<file path="src/rtl/fc_pkg.sv">
// Shared types and width helpers for the fully-connected layer sequencer.
package fc_pkg;

    typedef enum logic [2:0] {
        ST_IDLE  = 3'd0,
        ST_CLEAR = 3'd1,
        ST_FEED  = 3'd2,
        ST_DRAIN = 3'd3,
        ST_WRITE = 3'd4,
        ST_DONE  = 3'd5
    } fc_state_t;

    // Cycles between the last address issue and a stable core result.
    localparam int DRAIN_CYC = 2;
    localparam int DRAIN_W   = 2;

    function automatic int wegt_addr_w(input int cnt_bit);
        return 2 * cnt_bit;
    endfunction

    function automatic int res_w(input int data_w);
        return 4 * data_w;
    endfunction

endpackage

</file>
<file path="src/rtl/fc_addr_gen.sv">
// Node, neuron and running weight-address counters for one layer pass.
module fc_addr_gen
    import fc_pkg::*;
#(
    parameter int CNT_BIT = 10
) (
    input  logic                              clk,
    input  logic                              reset_n,
    input  logic                              start,
    input  logic                              feed,
    input  logic                              next_neuron,
    input  logic [CNT_BIT-1:0]                num_in,
    input  logic [CNT_BIT-1:0]                num_out,
    output logic [CNT_BIT-1:0]                node_idx,
    output logic [CNT_BIT-1:0]                neuron_idx,
    output logic [wegt_addr_w(CNT_BIT)-1:0]   wegt_addr,
    output logic                              last_node,
    output logic                              last_neuron
);

    localparam int WA = wegt_addr_w(CNT_BIT);

    assign last_node   = (node_idx == (num_in - CNT_BIT'(1)));
    assign last_neuron = (neuron_idx == (num_out - CNT_BIT'(1)));

    // Weight address is never reset between neurons, so it walks o*N+i without a multiplier.
    always_ff @(posedge clk or negedge reset_n) begin
        if (!reset_n) begin
            node_idx   <= {CNT_BIT{1'b0}};
            neuron_idx <= {CNT_BIT{1'b0}};
            wegt_addr  <= {WA{1'b0}};
        end else if (start) begin
            node_idx   <= {CNT_BIT{1'b0}};
            neuron_idx <= {CNT_BIT{1'b0}};
            wegt_addr  <= {WA{1'b0}};
        end else begin
            if (feed) begin
                node_idx  <= last_node ? {CNT_BIT{1'b0}} : node_idx + CNT_BIT'(1);
                wegt_addr <= wegt_addr + WA'(1);
            end
            if (next_neuron) begin
                neuron_idx <= neuron_idx + CNT_BIT'(1);
            end
        end
    end

endmodule

</file>
<file path="src/rtl/fc_core_sequencer.sv">
// Layer sequencer: clears the core per neuron, streams N node/weight pairs,
// captures the accumulated sum and writes it to the result buffer.
module fc_core_sequencer
    import fc_pkg::*;
#(
    parameter int IN_DATA_WITDH = 8,
    parameter int CNT_BIT       = 10,
    parameter int RELU_EN       = 0
) (
    input  logic                              clk,
    input  logic                              reset_n,
    input  logic                              i_run,
    input  logic [CNT_BIT-1:0]                i_num_in,
    input  logic [CNT_BIT-1:0]                i_num_out,
    output logic                              o_idle,
    output logic                              o_done,
    output logic [CNT_BIT-1:0]                o_node_addr,
    input  logic [IN_DATA_WITDH-1:0]          i_node_data,
    output logic [wegt_addr_w(CNT_BIT)-1:0]   o_wegt_addr,
    input  logic [IN_DATA_WITDH-1:0]          i_wegt_data,
    output logic [CNT_BIT-1:0]                o_bias_addr,
    input  logic [IN_DATA_WITDH-1:0]          i_bias_data,
    output logic                              o_core_run,
    output logic                              o_core_valid,
    output logic [IN_DATA_WITDH-1:0]          o_core_node,
    output logic [IN_DATA_WITDH-1:0]          o_core_wegt,
    output logic [IN_DATA_WITDH-1:0]          o_core_bias,
    input  logic                              i_core_valid,
    input  logic [res_w(IN_DATA_WITDH)-1:0]   i_core_result,
    output logic                              o_res_valid,
    output logic [CNT_BIT-1:0]                o_res_addr,
    output logic [res_w(IN_DATA_WITDH)-1:0]   o_res_data
);

    localparam int W  = IN_DATA_WITDH;
    localparam int RW = res_w(IN_DATA_WITDH);

    fc_state_t            state_r;
    logic [CNT_BIT-1:0]   num_in_r;
    logic [CNT_BIT-1:0]   num_out_r;
    logic [DRAIN_W-1:0]   drain_cnt_r;
    logic                 core_valid_r;
    logic                 first_r;

    logic                 start_s;
    logic                 feed_s;
    logic                 next_neuron_s;
    logic                 last_node_s;
    logic                 last_neuron_s;
    logic                 zero_job_s;
    logic [CNT_BIT-1:0]   node_idx_s;
    logic [CNT_BIT-1:0]   neuron_idx_s;
    logic [RW-1:0]        res_s;
    logic                 unused_s;

    assign start_s       = (state_r == ST_IDLE) && i_run;
    assign feed_s        = (state_r == ST_FEED);
    assign next_neuron_s = (state_r == ST_WRITE);
    assign zero_job_s    = (i_num_in == {CNT_BIT{1'b0}}) || (i_num_out == {CNT_BIT{1'b0}});
    assign unused_s      = i_core_valid;

    fc_addr_gen #(
        .CNT_BIT (CNT_BIT)
    ) u_addr_gen (
        .clk         (clk),
        .reset_n     (reset_n),
        .start       (start_s),
        .feed        (feed_s),
        .next_neuron (next_neuron_s),
        .num_in      (num_in_r),
        .num_out     (num_out_r),
        .node_idx    (node_idx_s),
        .neuron_idx  (neuron_idx_s),
        .wegt_addr   (o_wegt_addr),
        .last_node   (last_node_s),
        .last_neuron (last_neuron_s)
    );

    assign o_node_addr  = node_idx_s;
    assign o_bias_addr  = neuron_idx_s;
    assign o_core_valid = core_valid_r;

    // Memory data goes straight to the core; bias only rides with element 0 since the core adds it every valid cycle.
    always_comb begin
        o_core_node = core_valid_r ? i_node_data : {W{1'b0}};
        o_core_wegt = core_valid_r ? i_wegt_data : {W{1'b0}};
        o_core_bias = (core_valid_r && first_r) ? i_bias_data : {W{1'b0}};
        res_s       = ((RELU_EN != 0) && i_core_result[RW-1]) ? {RW{1'b0}} : i_core_result;
    end

    // Layer FSM with registered control and result outputs.
    always_ff @(posedge clk or negedge reset_n) begin
        if (!reset_n) begin
            state_r      <= ST_IDLE;
            num_in_r     <= {CNT_BIT{1'b0}};
            num_out_r    <= {CNT_BIT{1'b0}};
            drain_cnt_r  <= {DRAIN_W{1'b0}};
            core_valid_r <= 1'b0;
            first_r      <= 1'b0;
            o_idle       <= 1'b1;
            o_done       <= 1'b0;
            o_core_run   <= 1'b0;
            o_res_valid  <= 1'b0;
            o_res_addr   <= {CNT_BIT{1'b0}};
            o_res_data   <= {RW{1'b0}};
        end else begin
            core_valid_r <= feed_s;
            first_r      <= feed_s && (node_idx_s == {CNT_BIT{1'b0}});
            o_done       <= 1'b0;
            o_core_run   <= 1'b0;
            o_res_valid  <= 1'b0;
            case (state_r)
                ST_IDLE: begin
                    if (i_run) begin
                        num_in_r  <= i_num_in;
                        num_out_r <= i_num_out;
                        o_idle    <= 1'b0;
                        if (zero_job_s) begin
                            state_r <= ST_DONE;
                            o_done  <= 1'b1;
                        end else begin
                            state_r    <= ST_CLEAR;
                            o_core_run <= 1'b1;
                        end
                    end else begin
                        o_idle <= 1'b1;
                    end
                end
                ST_CLEAR: begin
                    state_r <= ST_FEED;
                end
                ST_FEED: begin
                    if (last_node_s) begin
                        state_r     <= ST_DRAIN;
                        drain_cnt_r <= {DRAIN_W{1'b0}};
                    end
                end
                ST_DRAIN: begin
                    if (drain_cnt_r == DRAIN_W'(DRAIN_CYC - 1)) begin
                        state_r     <= ST_WRITE;
                        o_res_valid <= 1'b1;
                        o_res_addr  <= neuron_idx_s;
                        o_res_data  <= res_s;
                    end else begin
                        drain_cnt_r <= drain_cnt_r + DRAIN_W'(1);
                    end
                end
                ST_WRITE: begin
                    if (last_neuron_s) begin
                        state_r <= ST_DONE;
                        o_done  <= 1'b1;
                    end else begin
                        state_r    <= ST_CLEAR;
                        o_core_run <= 1'b1;
                    end
                end
                ST_DONE: begin
                    state_r <= ST_IDLE;
                    o_idle  <= 1'b1;
                end
                default: begin
                    state_r <= ST_IDLE;
                    o_idle  <= 1'b1;
                end
            endcase
        end
    end

endmodule

</file>
<file path="config.mk">
export PLATFORM = ihp-sg13g2
export DESIGN_NAME = fc_core_sequencer
export DESIGN_NICKNAME = d
export VERILOG_FILES = /design/src/rtl/fc_pkg.sv /design/src/rtl/fc_addr_gen.sv /design/src/rtl/fc_core_sequencer.sv
export SDC_FILE = /design/constraint.sdc
export NUM_CORES = 1
export LEC_CHECK = 0
export ABC_AREA = 1
export BUFFER_PORTS_ARGS = -buffer_cell sg13g2_buf_4
export CAP_MARGIN = 40
export CORE_ASPECT_RATIO = 0.7
export CORE_MARGIN = 35
export CORE_UTILIZATION = 56
export DETAILED_ROUTE_END_ITERATION = 6
export GPL_ROUTABILITY_DRIVEN = 0
export PLACE_DENSITY = 0.91
export SLEW_MARGIN = 25
export SYNTH_ARGS = -nofsm -noshare
export SYNTH_HDL_FRONTEND = slang
export SYNTH_SLANG_ARGS = --single-unit
</file>
<file path="constraint.sdc">
create_clock -name clk -period 5.4 [get_ports clk]
set_input_delay 0.81 -clock clk [delete_from_list [all_inputs] [get_ports clk]]
set_output_delay 0.81 -clock clk [all_outputs]
set_load 0.01 [all_outputs]
</file>
==> metrics.sh, run 1 <==
OUTCOME='complete, but fails checks'
FAILED_CHECKS='max-fanout violations'
ROW_COUNT=28
ANTENNA_FOUND_INITIAL=0
NUM_ANTENNA_CELLS=0
TIMING_MAX_TRANSITION_VIOLATIONS_FINAL=0
P_SEQ_SHARE_PCT=42.8
POST-ROUTE-MIN-PERIOD_PS=2340
FANOUT_VIOLATIONS=1
CTS.PATH.MAX_BUFFERS=3
FINAL_WL_UM=28700
YOSYS.CELL_COUNT.TOP_TYPE='sg13g2_dfrbpq_1'
PIN_COUNT=191
GROUTE.LAYER.METAL3.USAGE_PCT=13.1
IRDROPWORSTVDD_uV=3760
SYNTHESIS.AREA_PER_INSTANCE_SQ_UM=17.3
NUMBER_OF_WELL_TAP_CELLS_PLACED=0
METAL3_LENGTH_UM=11700
CLOCKPOWERSHARE_PCT=31.1
FIRST_ITER_VIOLATIONS=402
CRITPATHMAXFANOUT=7
CAP_VIOLATIONS=0
TIMING.SETUP.TNS_PS=0
DRC=0
YOSYS_WARNINGS=1
DETAILED_ROUTED_WIRE_LENGTH_ON_METAL4_UM=1200
GROUTE.USAGE.OVERALL_PCT=9.08
HOLD_WS_PS=288
ROUTE.LAYER.METAL2.WL_UM=15800
VIASPERCELL=6.04
GRT_REMAINING_OVERFLOW=0
CTS.HOLD.BUFFERS_ADDED=0
SYNTH_FF_TYPE='sg13g2_dfrbpq_1'
LEAKAGE_nW=311
GRT_PASS1_WL_UM=41600
TRITONCTS_NUM_SINKS=113
CRIT_REQUIRED_PS=5650
GR-MAX-USAGE-LAYER='Metal2'
DETAILEDPLACEMENTHPWL_UM=21500
TIGHTEST_SLEW_PS=393
SYNTH_LARGEST_TYPE_AREA_FRACTION_PCT=56.7
CRITICAL_PATH_ARRIVAL_PS=2590
POWER_PER_CELL_AREA_nW_PER_UM2=281
SYNTH.CELLS.MOST_FREQUENT='113 x sg13g2_dfrbpq_1, 80 x sg13g2_inv_1, 74 x sg13g2_nand2_1'
TIMING_HOLD_VIOLATIONS_FINAL=0
AREA_GROW_SYN2LAYOUT_PCT=45.6
INTERNAL_POWER_W=0.00297
START_UTIL_PCT=58.6
DIE_AREA_SQ_UM=41100
COMB_POWER_SHARE_PCT=26.0
CTS_RESIZED=0
FINISH.NET_COUNT=905
POSTSYNTHCELLCOUNT=565
INSERTION_DELAY_PS=370
SEQ_TOTAL_AREA_YOSYS_PCT=56.7
FP.DIEW_UM=228
FP.COREAREA_SQ_UM=16700
TIMING.CLOCK.SKEW_PS=7.38
SYN-CELL-AREA_SQ_UM=9770
CLK_PIN_SLEW_PS=20
HTREE_LEVELS=5
POST-ROUTE-PERIOD-UTIL_PCT=43.3
SYNTH_SEQ_CELLS=113
TIMING.SETUP.CRITICAL_PATH_CLASS='reg -> reg'
MIN-DELAY-PATH-CLASS='reg -> reg'
DRT_PRE_ANTENNA_ITERS=4
GRT_USE_METAL4_PCT=0.185
CTSROOTBUFFERMASTER='sg13g2_buf_8'
SETUP_REPAIR_AFTER_GLOBAL_ROUTING_MISSED_ITS_MARGIN='false'
SETUP_VIOLATIONS=0
WL_PER_CELL_UM=34.3
CTS_TREE='built'
STDCELL_COUNT=838
CTS_POST_SETUP_BUFFERS_INSERTED=0
DRIVE_ABOVE_1_SHARE_PCT=29.5
POWER.SWITCHING_FRACTION_PCT=25.7
SYNTH_FP_NETS=645
ANT_NETS_AFTER_ROUTE=0
GRT_MAX_DEGREE=17
CP-START-KIND='flop'
CTS_INSERTED_BUFFERS=49
SYNTH_CELL_TYPES=26
P_SWITCHING_W=0.00103
SYNTH_LARGEST_AREA_CELL='sg13g2_dfrbpq_1'
ROUTE.VIAS.TOTAL=5064
FILLCELLCOUNT=505
PLACE_INST=774
DIEHEIGHT_UM=181
USE_METAL2_PCT=24.2
ACHIEVABLE-FREQUENCY_MHz=428
PLACEMENT.IO_BUFFERS=189
YOSYS-TOP-CELLS-AREA='sg13g2_dfrbpq_1 57%, sg13g2_mux2_1 8.4%, sg13g2_nand2_1 5.5%'
VIA_COUNT_OF_THE_FIRST_GLOBAL_ROUTING_PASS=5045
CRITPATHCAPTURETYPE='flop'
MAXSLEWHEADROOM_PCT=84.3
[metrics by stage]
| step | util, % | setup slack (ps) | area, sq um | power (W) |
|---|---|---|---|---|
| final | 85.4 | 3060 | 14200 | 0.00399 |
| after global routing | 85.4 | 2900 | 14200 | 0.00414 |
| after CTS | 85.4 | 3110 | 14200 | 0.00400 |
| after detailed placement | 75.9 | 3210 | 12600 | 0.00271 |
| after global placement | 75.9 | 3310 | 12600 | 0.00266 |
| after floorplan | - | 3660 | 9770 | 0.00221 |
[power groups by stage]
stage	combinational, W	sequential [W]	clock, W
5_1_grt	0.00112	0.00173	0.00129
4_1_cts	0.00104	0.00171	0.00125
6_report	0.00104	0.00171	0.00124
3_3_place_gp	0.000969	0.00169	0
3_5_place_dp	0.00101	0.00170	0
2_1_floorplan	0.000505	0.00170	0
[flip-flops by register name, summed over array words and instances (netlist names)]
name / flops
o_done: 1
drain_cnt_r: 2
u_addr_gen.neuron_idx: 10
state_r: 3
o_idle: 1
num_in_r: 10
u_addr_gen.wegt_addr: 20
num_out_r: 10
o_core_valid: 1
o_res_valid: 1
o_core_run: 1
u_addr_gen.node_idx: 10
o_res_data: 32
o_res_addr: 10
first_r: 1
[metal layers]
layer / part of all wire [%] / vias to the layer above
Metal1: - / 2455
Metal2: 55 / 2397
Metal3: 41 / 212
Metal4: 4.2 / 0
Metal5: 0 / -
[logic make-up (layout without fill, tap and decap cells)]
group / after synthesis / count (layout) / synth area share (%)
muxes: 45 / 45 / 8.36
DFF: 113 / 113 / 56.7
xor gates and xnor gates: 32 / 32 / 4.75
buffers and inverters: 97 / 370 / 5.89
AOI/OAI and AO/OA: 56 / 56 / 5.33
and+or+nand+nor: 222 / 222 / 19.0
[cell type report]
| cell class | count | area (sq um) | area share, % |
|---|---|---|---|
| Sequential cell | 113 | 5540 | 38.9 |
| Multi-Input combinational cell | 355 | 3660 | 25.7 |
| Timing Repair Buffer | 225 | 3000 | 21.1 |
| Clock buffer | 49 | 1500 | 10.6 |
| Inverter | 81 | 443 | 3.11 |
| Clock inverter | 15 | 81.6 | 0.574 |
[worst max-delay path, stage by stage, from the launching register on]
cell and delay, ps:
sg13g2_dfrbpq_1 230, sg13g2_inv_1 80, sg13g2_nor3_2 240, sg13g2_nand3_1 230
sg13g2_nor3_2 180, sg13g2_nand4_1 250, sg13g2_nor3_2 190, sg13g2_nand4_1 290
sg13g2_nor4_2 260, sg13g2_nand3_1 150, sg13g2_nor2b_2 120
[final timing paths]
path / cells past startpoint / to / from / slack [ps]
setup / recovery: 10 / u_addr_gen.wegt_addr[19]$_DFFE_PN0P_ / state_r[1]$_DFFE_PN0P_ / 3060
hold / removal: 2 / drain_cnt_r[0]$_DFFE_PN0P_ / drain_cnt_r[0]$_DFFE_PN0P_ / 290
setup reg to reg: 10 / u_addr_gen.wegt_addr[19]$_DFFE_PN0P_ / state_r[1]$_DFFE_PN0P_ / 3060
hold reg to reg: 2 / drain_cnt_r[0]$_DFFE_PN0P_ / drain_cnt_r[0]$_DFFE_PN0P_ / 290
max in group asynchronous: 5 / u_addr_gen.wegt_addr[4]$_DFFE_PN0P_ / reset_n / 3650
min in group asynchronous: 1 / o_res_data[8]$_DFFE_PN0P_ / reset_n / 650
[cell usage in the layout (no fill, tap or decap), drive strengths merged]
cell type    n
nand2b       9
nor4         8
nor2b       16
xor2         1
nor3        37
o21ai       37
buf        274
xnor2       31
nand3       14
nand4        6
nand2       74
a21oi       15
a22oi        1
or2          1
nor2        55
mux2        45
a21o         3
and2         2
inv         96
dfrbpq     113
Power figures use the tool's default switching activity.
==> run 2: changes to the inputs <==
--- a/config.mk
+++ b/config.mk
@@ -10,10 +10,10 @@
 export CAP_MARGIN = 40
 export CORE_ASPECT_RATIO = 0.7
 export CORE_MARGIN = 35
-export CORE_UTILIZATION = 56
+export CORE_UTILIZATION = 47
 export DETAILED_ROUTE_END_ITERATION = 6
 export GPL_ROUTABILITY_DRIVEN = 0
-export PLACE_DENSITY = 0.91
+export PLACE_DENSITY = 0.81
 export SLEW_MARGIN = 25
 export SYNTH_ARGS = -nofsm -noshare
 export SYNTH_HDL_FRONTEND = slang
==> constraint.sdc (replaced) <==
create_clock -name clk -period 1.9 [get_ports clk]
set_input_delay 0.285 -clock clk [delete_from_list [all_inputs] [get_ports clk]]
set_output_delay 0.285 -clock clk [all_outputs]
set_load 0.01 [all_outputs]
==> metrics.sh, run 2 (synthesis gave the netlist of run 1 again) <==
GRT_REMAINING_OVERFLOW=0  # unchanged
TOTAL_POWER_W=0.0113  # +180%
TIGHTEST_SLEW_PS=334  # -59.0 ps
FINISH.NET_COUNT=930  # +2.8%
CLK_PIN_SLEW_PS=20  # about the same
IRDROPWORSTVDD_uV=16900  # +350%
POWER_PER_CELL_AREA_nW_PER_UM2=783  # +180%
HTREE_LEVELS=5  # unchanged
DPL_WORST_SLACK_PS=-40.6  # -3250 ps
GRT_PASS1_WL_UM=38900  # -6.4%
DRT_PRE_ANTENNA_ITERS=4  # unchanged
WHS_PATH_DEPTH=3  # +1
ANTENNA_FOUND_INITIAL=0  # unchanged
TRITONCTS_NUM_SINKS=113  # unchanged
DIEHEIGHT_UM=191  # +5.6%
WL_PER_CELL_UM=31.7  # -7.6%
FINALWORSTSETUPSLACK_PS=81.2  # -2980 ps
SETUP_REPAIR_AFTER_GLOBAL_ROUTING_MISSED_ITS_MARGIN='true'
CRITPATHMAXFANOUT=4  # -3
LARGESTREGISTERS='o_res_data: 32 flops, u_addr_gen.wegt_addr: 20 flops'
R2R_CELL_COUNT=14  # +4
PLACEMENT.IO_BUFFERS=189  # unchanged
VIASPERCELL=5.63  # -6.8%
NUM_ANTENNA_CELLS=0  # unchanged
POST-ROUTE-PERIOD-UTIL_PCT=95.7  # +52 points
PLACE_INST=785  # +1.4%
HOLD_WS_PS=93.9  # -194 ps
TOP_REGISTER='o_res_data'
OUTCOME='complete, but fails checks'
DRC=0  # unchanged
DPL-INSTANCE-AREA_SQ_UM=12700  # +0.72%
POST-ROUTE-MIN-PERIOD_PS=1820  # -518 ps
ROUTE.LAYER.METAL2.WL_UM=14700  # -7.1%
INSERTION_DELAY_PS=360  # about the same
NUMBER_OF_WELL_TAP_CELLS_PLACED=0  # unchanged
TIMING_HOLD_VIOLATIONS_FINAL=0  # unchanged
ROUTE.VIAS.TOTAL=4863  # -4.0%
CTSROOTBUFFERMASTER='sg13g2_buf_8'
DRIVE_ABOVE_1_SHARE_PCT=30.7  # +1.2 points
TIMING.CLOCK.SKEW_PS=6.05  # -1.33 ps
ACHIEVABLE-FREQUENCY_MHz=550  # +28%
DETAILED_ROUTED_WIRE_LENGTH_ON_METAL4_UM=1020  # -15%
MIN-DELAY-PATH-CLASS='in -> reg'
LAYOUT_CELL_AREA_EXCL_FILL_SQ_UM=14500  # +1.7%
WORST_PATH_LARGEST_CELL_DELAY_PS=190  # -100 ps
COUNT_OF_BUFFERING_CELLS_ON_THE_CRITICAL_PATH_WITH_INVERTERS_INCLUDED=3  # +2
MAXSLEWHEADROOM_PCT=86.7  # +2.4 points
CTS.PATH.MAX_BUFFERS=3  # unchanged
ANT_NETS_AFTER_ROUTE=0  # unchanged
FP.COREAREA_SQ_UM=20100  # +21%
PIN_COUNT=191  # unchanged
FANOUT_VIOLATIONS=1  # unchanged
SETUP_VIOLATIONS=0  # unchanged
CP-START-KIND='flop'
FP.DIEW_UM=242  # +6.3%
DIE_AREA_SQ_UM=46200  # +12%
CRITICAL-PATH-TOP-DELAY-FAMILY='simple AND/OR/NAND/NOR gates'
VIA_COUNT_OF_THE_FIRST_GLOBAL_ROUTING_PASS=4895  # -3.0%
AREA_GROW_SYN2LAYOUT_PCT=48.0
START_UTIL_PCT=48.5  # -10 points
GRT_MAX_DEGREE=17  # unchanged
CTS_INSERTED_BUFFERS=49  # unchanged
CRIT_SLOWEST_CELL='sg13g2_dfrbpq_2'
CTS_TREE='built'
FIRST_ITER_VIOLATIONS=225  # -44%
FAILED_CHECKS='max-fanout violations'
FINAL_COMMON_CELL='sg13g2_buf_4'
CAP_VIOLATIONS=0  # unchanged
MOSTFREQUENTLAYOUTCELLS='190 x sg13g2_buf_4, 111 x sg13g2_dfrbpq_1, 94 x sg13g2_inv_1, 74 x sg13g2_nand2_1'
CRITPATHCAPTURETYPE='flop'
WORST_PATH_MOST_REPEATED_CELL='sg13g2_nor3_2'
TIMING.SETUP.CRITICAL_PATH_CLASS='reg -> reg'
FILLCELLCOUNT=833  # +65%
STDCELL_COUNT=863  # +3.0%
ROW_COUNT=31  # +11%
GROUTE.USAGE.OVERALL_PCT=7.58  # -1.5 points
DETAILEDPLACEMENTHPWL_UM=22000  # +2.2%
CRITICAL_PATH.CELL_CHAIN='inv_2 > nor3_2 > nand3_1 > nor3_2 > nand4_1 > buf_2 > nor3_2 > nand4_1 > buf_4 > nor3_2 > nand3_1 > nand2_1 > nand2_1 > nor2b_2'
TIMING_MAX_TRANSITION_VIOLATIONS_FINAL=0  # unchanged
FINAL_WL_UM=27300  # -4.8%
LEAKAGE_nW=504  # +62%
METAL3_LENGTH_UM=11600  # -0.65%
CRITICAL_PATH_ARRIVAL_PS=2050  # -540 ps
FLIP_FLOP_COUNT_OF_THE_LARGEST_REGISTER_ALL_COPIES_AND_WORDS_ADDED=32  # unchanged
CRITICAL_PATH_DEPTH=14  # +4
CRIT_REQUIRED_PS=2140  # -3510 ps
==> run 2: cell count changes in the layout (fill, tap and decap cells not counted), sizes merged <==
cell	change
buf	+25
==> run 2: through the flow <==
stage               util, %  TNS (ps)
global route           71.8      -166
floorplan                 -         0
global placement       63.2         0
detailed placement     63.2      -117
finish                 71.8         0
CTS                    71.2         0
==> run 2: power by group <==
part | total (W) | switching [W] | internal (W)
clock network | 0.00349 | 0.000977 | 0.00251
logic | 0.00300 | 0.00144 | 0.00156
registers | 0.00484 | 0.000418 | 0.00442
total | 0.0113 | 0.00283 | 0.00849
==> run 2: worst paths after layout <==
path                                            start                                   end  slack [ps]
max in group asynchronous                     reset_n            o_res_data[31]$_DFFE_PN0P_        1150
max                            state_r[1]$_DFFE_PN0P_  u_addr_gen.wegt_addr[19]$_DFFE_PN0P_          80
min in group asynchronous                     reset_n             o_res_addr[1]$_DFFE_PN0P_         120
max reg2reg                    state_r[1]$_DFFE_PN0P_  u_addr_gen.wegt_addr[19]$_DFFE_PN0P_          80
min reg2reg                drain_cnt_r[1]$_DFFE_PN0P_            drain_cnt_r[1]$_DFFE_PN0P_         280
min                                       i_num_in[6]               num_in_r[6]$_DFFE_PN0P_          90
==> run 2: cell type report <==
cell class                 instances  area, sq um  share of cell area [%]
timing repair buffer             250         3210                    22.2
multi-input combinational        355         3680                    25.5
inverter                          81          445                    3.07
clock inverter                    15         81.6                   0.565
sequential                       113         5540                    38.3
clock buffer                      49         1500                    10.4
==> run 2: timing repair <==
action | in CTS | in global routing
pin swaps | 1 | 12
setup endpoints to repair | 3 | 17
gates resized for setup | 0 | 10
hold buffers | 0 | 0
setup buffers | 1 | 13
==> run 2: tightest hold or removal path, stage by stage <==
cell and delay [ps]:
sg13g2_buf_4 60, sg13g2_nand2_1 40, sg13g2_o21ai_1 40
==> run 2: layer usage <==
layer	share of wire, %	GRT usage, %
Metal2	54	19.3
Metal3	42	11.6
Metal4	3.7	0.242
Metal5	0	0
==> run 3: changes to the inputs <==
--- a/config.mk
+++ b/config.mk
@@ -8,7 +8,6 @@
 export ABC_AREA = 1
 export BUFFER_PORTS_ARGS = -buffer_cell sg13g2_buf_4
 export CAP_MARGIN = 40
-export CORE_ASPECT_RATIO = 0.7
 export CORE_MARGIN = 35
 export CORE_UTILIZATION = 47
 export DETAILED_ROUTE_END_ITERATION = 6
==> metrics.sh, run 3 (synthesis gave the netlist of run 1 again) <==
CRITPATHMAXFANOUT=4  # unchanged
TIMING.SETUP.CRITICAL_PATH_CLASS='reg -> reg'
FP.COREAREA_SQ_UM=20100  # about the same
GRT_MAX_DEGREE=17  # unchanged
DPL-INSTANCE-AREA_SQ_UM=12700  # -0.43%
GRT_REMAINING_OVERFLOW=0  # unchanged
CTS_INSERTED_BUFFERS=49  # unchanged
CRITICAL_PATH.CELL_CHAIN='inv_2 > nor3_2 > nand3_1 > nor3_2 > nand4_1 > nor3_2 > nand4_1 > buf_4 > nor4_2 > nand3_1 > nor2b_2'
VIA_COUNT_OF_THE_FIRST_GLOBAL_ROUTING_PASS=4886  # -0.18%
FLIP_FLOP_COUNT_OF_THE_LARGEST_REGISTER_ALL_COPIES_AND_WORDS_ADDED=32  # unchanged
TIMING.SETUP.TNS_PS=0  # unchanged
POST-ROUTE-MIN-PERIOD_PS=1810  # -11.4 ps
TOP_REGISTER='o_res_data'
SETUP_VIOLATIONS=0  # unchanged
PLACEMENT.IO_BUFFERS=189  # unchanged
FINAL_COMMON_CELL='sg13g2_buf_4'
HTREE_LEVELS=5  # unchanged
FINAL_WL_UM=25700  # -6.0%
WHS_PATH_DEPTH=3  # unchanged
NUMBER_OF_WELL_TAP_CELLS_PLACED=0  # unchanged
DRT_PRE_ANTENNA_ITERS=4  # unchanged
SETUP_REPAIR_AFTER_GLOBAL_ROUTING_MISSED_ITS_MARGIN='true'
TRITONCTS_NUM_SINKS=113  # unchanged
WL_PER_CELL_UM=30.0  # -5.1%
LEAKAGE_nW=500  # -0.84%
WORST_HOLD_PATH_ENDPOINT='num_out_r[3]$_DFFE_PN0P_'
CTS.HOLD.BUFFERS_ADDED=0  # unchanged
CP-START-KIND='flop'
ROW_COUNT=37  # +19%
FINISH.NET_COUNT=922  # -0.86%
START_UTIL_PCT=48.5  # about the same
AREA_GROW_SYN2LAYOUT_PCT=47.4
PLACE_INST=779  # -0.76%
WORST_PATH_LARGEST_CELL_DELAY_PS=210  # +20 ps
ANT_NETS_AFTER_ROUTE=0  # unchanged
LARGESTREGISTERS='o_res_data: 32 flops, u_addr_gen.wegt_addr: 20 flops'
FAILED_CHECKS='max-fanout violations'
CTS_TREE='built'
UTILIZATION_AFTER_LAYOUT_PCT=71.5  # -0.35 points
DRIVE_ABOVE_1_SHARE_PCT=30.1  # -0.65 points
POST-ROUTE-PERIOD-UTIL_PCT=95.1  # -0.60 points
MOSTFREQUENTLAYOUTCELLS='190 x sg13g2_buf_4, 112 x sg13g2_dfrbpq_1, 94 x sg13g2_inv_1, 73 x sg13g2_nand2_1, 52 x sg13g2_buf_1'
WORSTREG2REGSTART='state_r[1]$_DFFE_PN0P_'
TOTAL_POWER_W=0.0112  # -0.98%
INSERTION_DELAY_PS=360  # about the same
CRITPATHCAPTURETYPE='flop'
ANTENNA_FOUND_INITIAL=0  # unchanged
WORST_PATH_MOST_REPEATED_CELL='sg13g2_nor3_2'
OUTCOME='complete, but fails checks'
MAXSLEWHEADROOM_PCT=85.5  # -1.2 points
ACHIEVABLE-FREQUENCY_MHz=553  # +0.63%
DRC=0  # unchanged
FIRST_ITER_VIOLATIONS=231  # +2.7%
GRT_PASS1_WL_UM=37100  # -4.5%
PIN_COUNT=191  # unchanged
MIN-DELAY-PATH-CLASS='in -> reg'
FILLCELLCOUNT=869  # +4.3%
MIN_FROM='i_num_out[3]'
TIGHTEST_SLEW_PS=364  # +30.4 ps
CTS.PATH.MAX_BUFFERS=3  # unchanged
CLK_PIN_SLEW_PS=20  # about the same
CAP_VIOLATIONS=0  # unchanged
CRITICAL_PATH_ARRIVAL_PS=2050  # about the same
DETAILEDPLACEMENTHPWL_UM=20800  # -5.7%
DIE_AREA_SQ_UM=45900  # -0.70%
CRIT_REQUIRED_PS=2150  # about the same
NUM_ANTENNA_CELLS=0  # unchanged
DIEHEIGHT_UM=214  # +12%
VIASPERCELL=5.65  # +0.31%
TIMING_MAX_TRANSITION_VIOLATIONS_FINAL=0  # unchanged
LAYOUT_CELL_AREA_EXCL_FILL_SQ_UM=14400  # -0.46%
FP.DIEW_UM=214  # -12%
WORST-R2R-SETUP-SLACK_PS=90  # about the same
TIMING.CLOCK.SKEW_PS=5.80  # -0.250 ps
IRDROPWORSTVDD_uV=22200  # +31%
R2R-END='u_addr_gen.wegt_addr[19]$_DFFE_PN0P_'
GROUTE.USAGE.OVERALL_PCT=7.26  # -0.32 points
CTSROOTBUFFERMASTER='sg13g2_buf_8'
FANOUT_VIOLATIONS=1  # unchanged
TIMING_HOLD_VIOLATIONS_FINAL=0  # unchanged
POWER_PER_CELL_AREA_nW_PER_UM2=779  # -0.51%
STDCELL_COUNT=855  # -0.93%
ROUTE.VIAS.TOTAL=4833  # -0.62%
CRIT_SLOWEST_CELL='sg13g2_nor4_2'
R2R_CELL_COUNT=11  # -3
==> run 3: cell types whose count changed in the layout (fill, tap and decap cells not counted), sizes merged <==
cell | before | now
buf | 299 | 291
==> run 3: through the flow <==
stage	hold WS, ps	setup slack, ps
floorplan	261	162
global placement	271	55.9
detailed placement	275	-51.0
CTS	81.4	51.4
global route	70.3	-14.1
finish	99.4	92.6
==> run 3: per-layer routing <==
| layer | vias to the layer above | wire [um] | track usage, % |
|---|---|---|---|
| Metal5 | - | 6 | 0 |
| Metal4 | 2 | 735 | 0.172 |
| Metal1 | 2487 | - | - |
| Metal2 | 2239 | 13000 | 17.2 |
| Metal3 | 105 | 11900 | 12.2 |
==> run 3: critical path, delay by kind of cell, from the launching register on <==
kind	cells	cell delay [ps]
AND/OR/NAND/NOR	9	1350
buffers and inverters	2	150
flip-flops	1	180
==> run 3: final cells by class <==
| type | count | area, sq um | area share, % |
|---|---|---|---|
| clock inverter | 15 | 81.6 | 0.567 |
| timing repair buffer | 242 | 3140 | 21.8 |
| inverter | 81 | 445 | 3.09 |
| multi-input combinational | 355 | 3690 | 25.6 |
| clock buffer | 49 | 1500 | 10.4 |
| sequential | 113 | 5540 | 38.5 |
==> run 3: where the power goes <==
group          switching, W  internal, W
Sequential         0.000397      0.00442
Combinational       0.00139      0.00153
Clock              0.000964      0.00251
==> run 3: worst max-delay path by stage <==
stage | from | to | slack (ps) | depth (start not counted)
2_1_floorplan | state_r[2]$_DFFE_PN0P_ | u_addr_gen.wegt_addr[19]$_DFFE_PN0P_ | 160 | 10
3_3_place_gp | state_r[1]$_DFFE_PN0P_ | u_addr_gen.wegt_addr[19]$_DFFE_PN0P_ | 60 | 10
3_5_place_dp | state_r[1]$_DFFE_PN0P_ | u_addr_gen.wegt_addr[19]$_DFFE_PN0P_ | -50 | 10
4_1_cts | num_in_r[1]$_DFFE_PN0P_ | drain_cnt_r[0]$_DFFE_PN0P_ | 50 | 14
5_1_grt | num_in_r[1]$_DFFE_PN0P_ | drain_cnt_r[0]$_DFFE_PN0P_ | -10 | 14
6_report | state_r[1]$_DFFE_PN0P_ | u_addr_gen.wegt_addr[19]$_DFFE_PN0P_ | 90 | 11
==> run 3: repair_timing <==
action,in CTS,in global routing
pin swaps,3,10
setup buffers,3,9
resized for setup,0,9
setup endpoints to repair,12,15
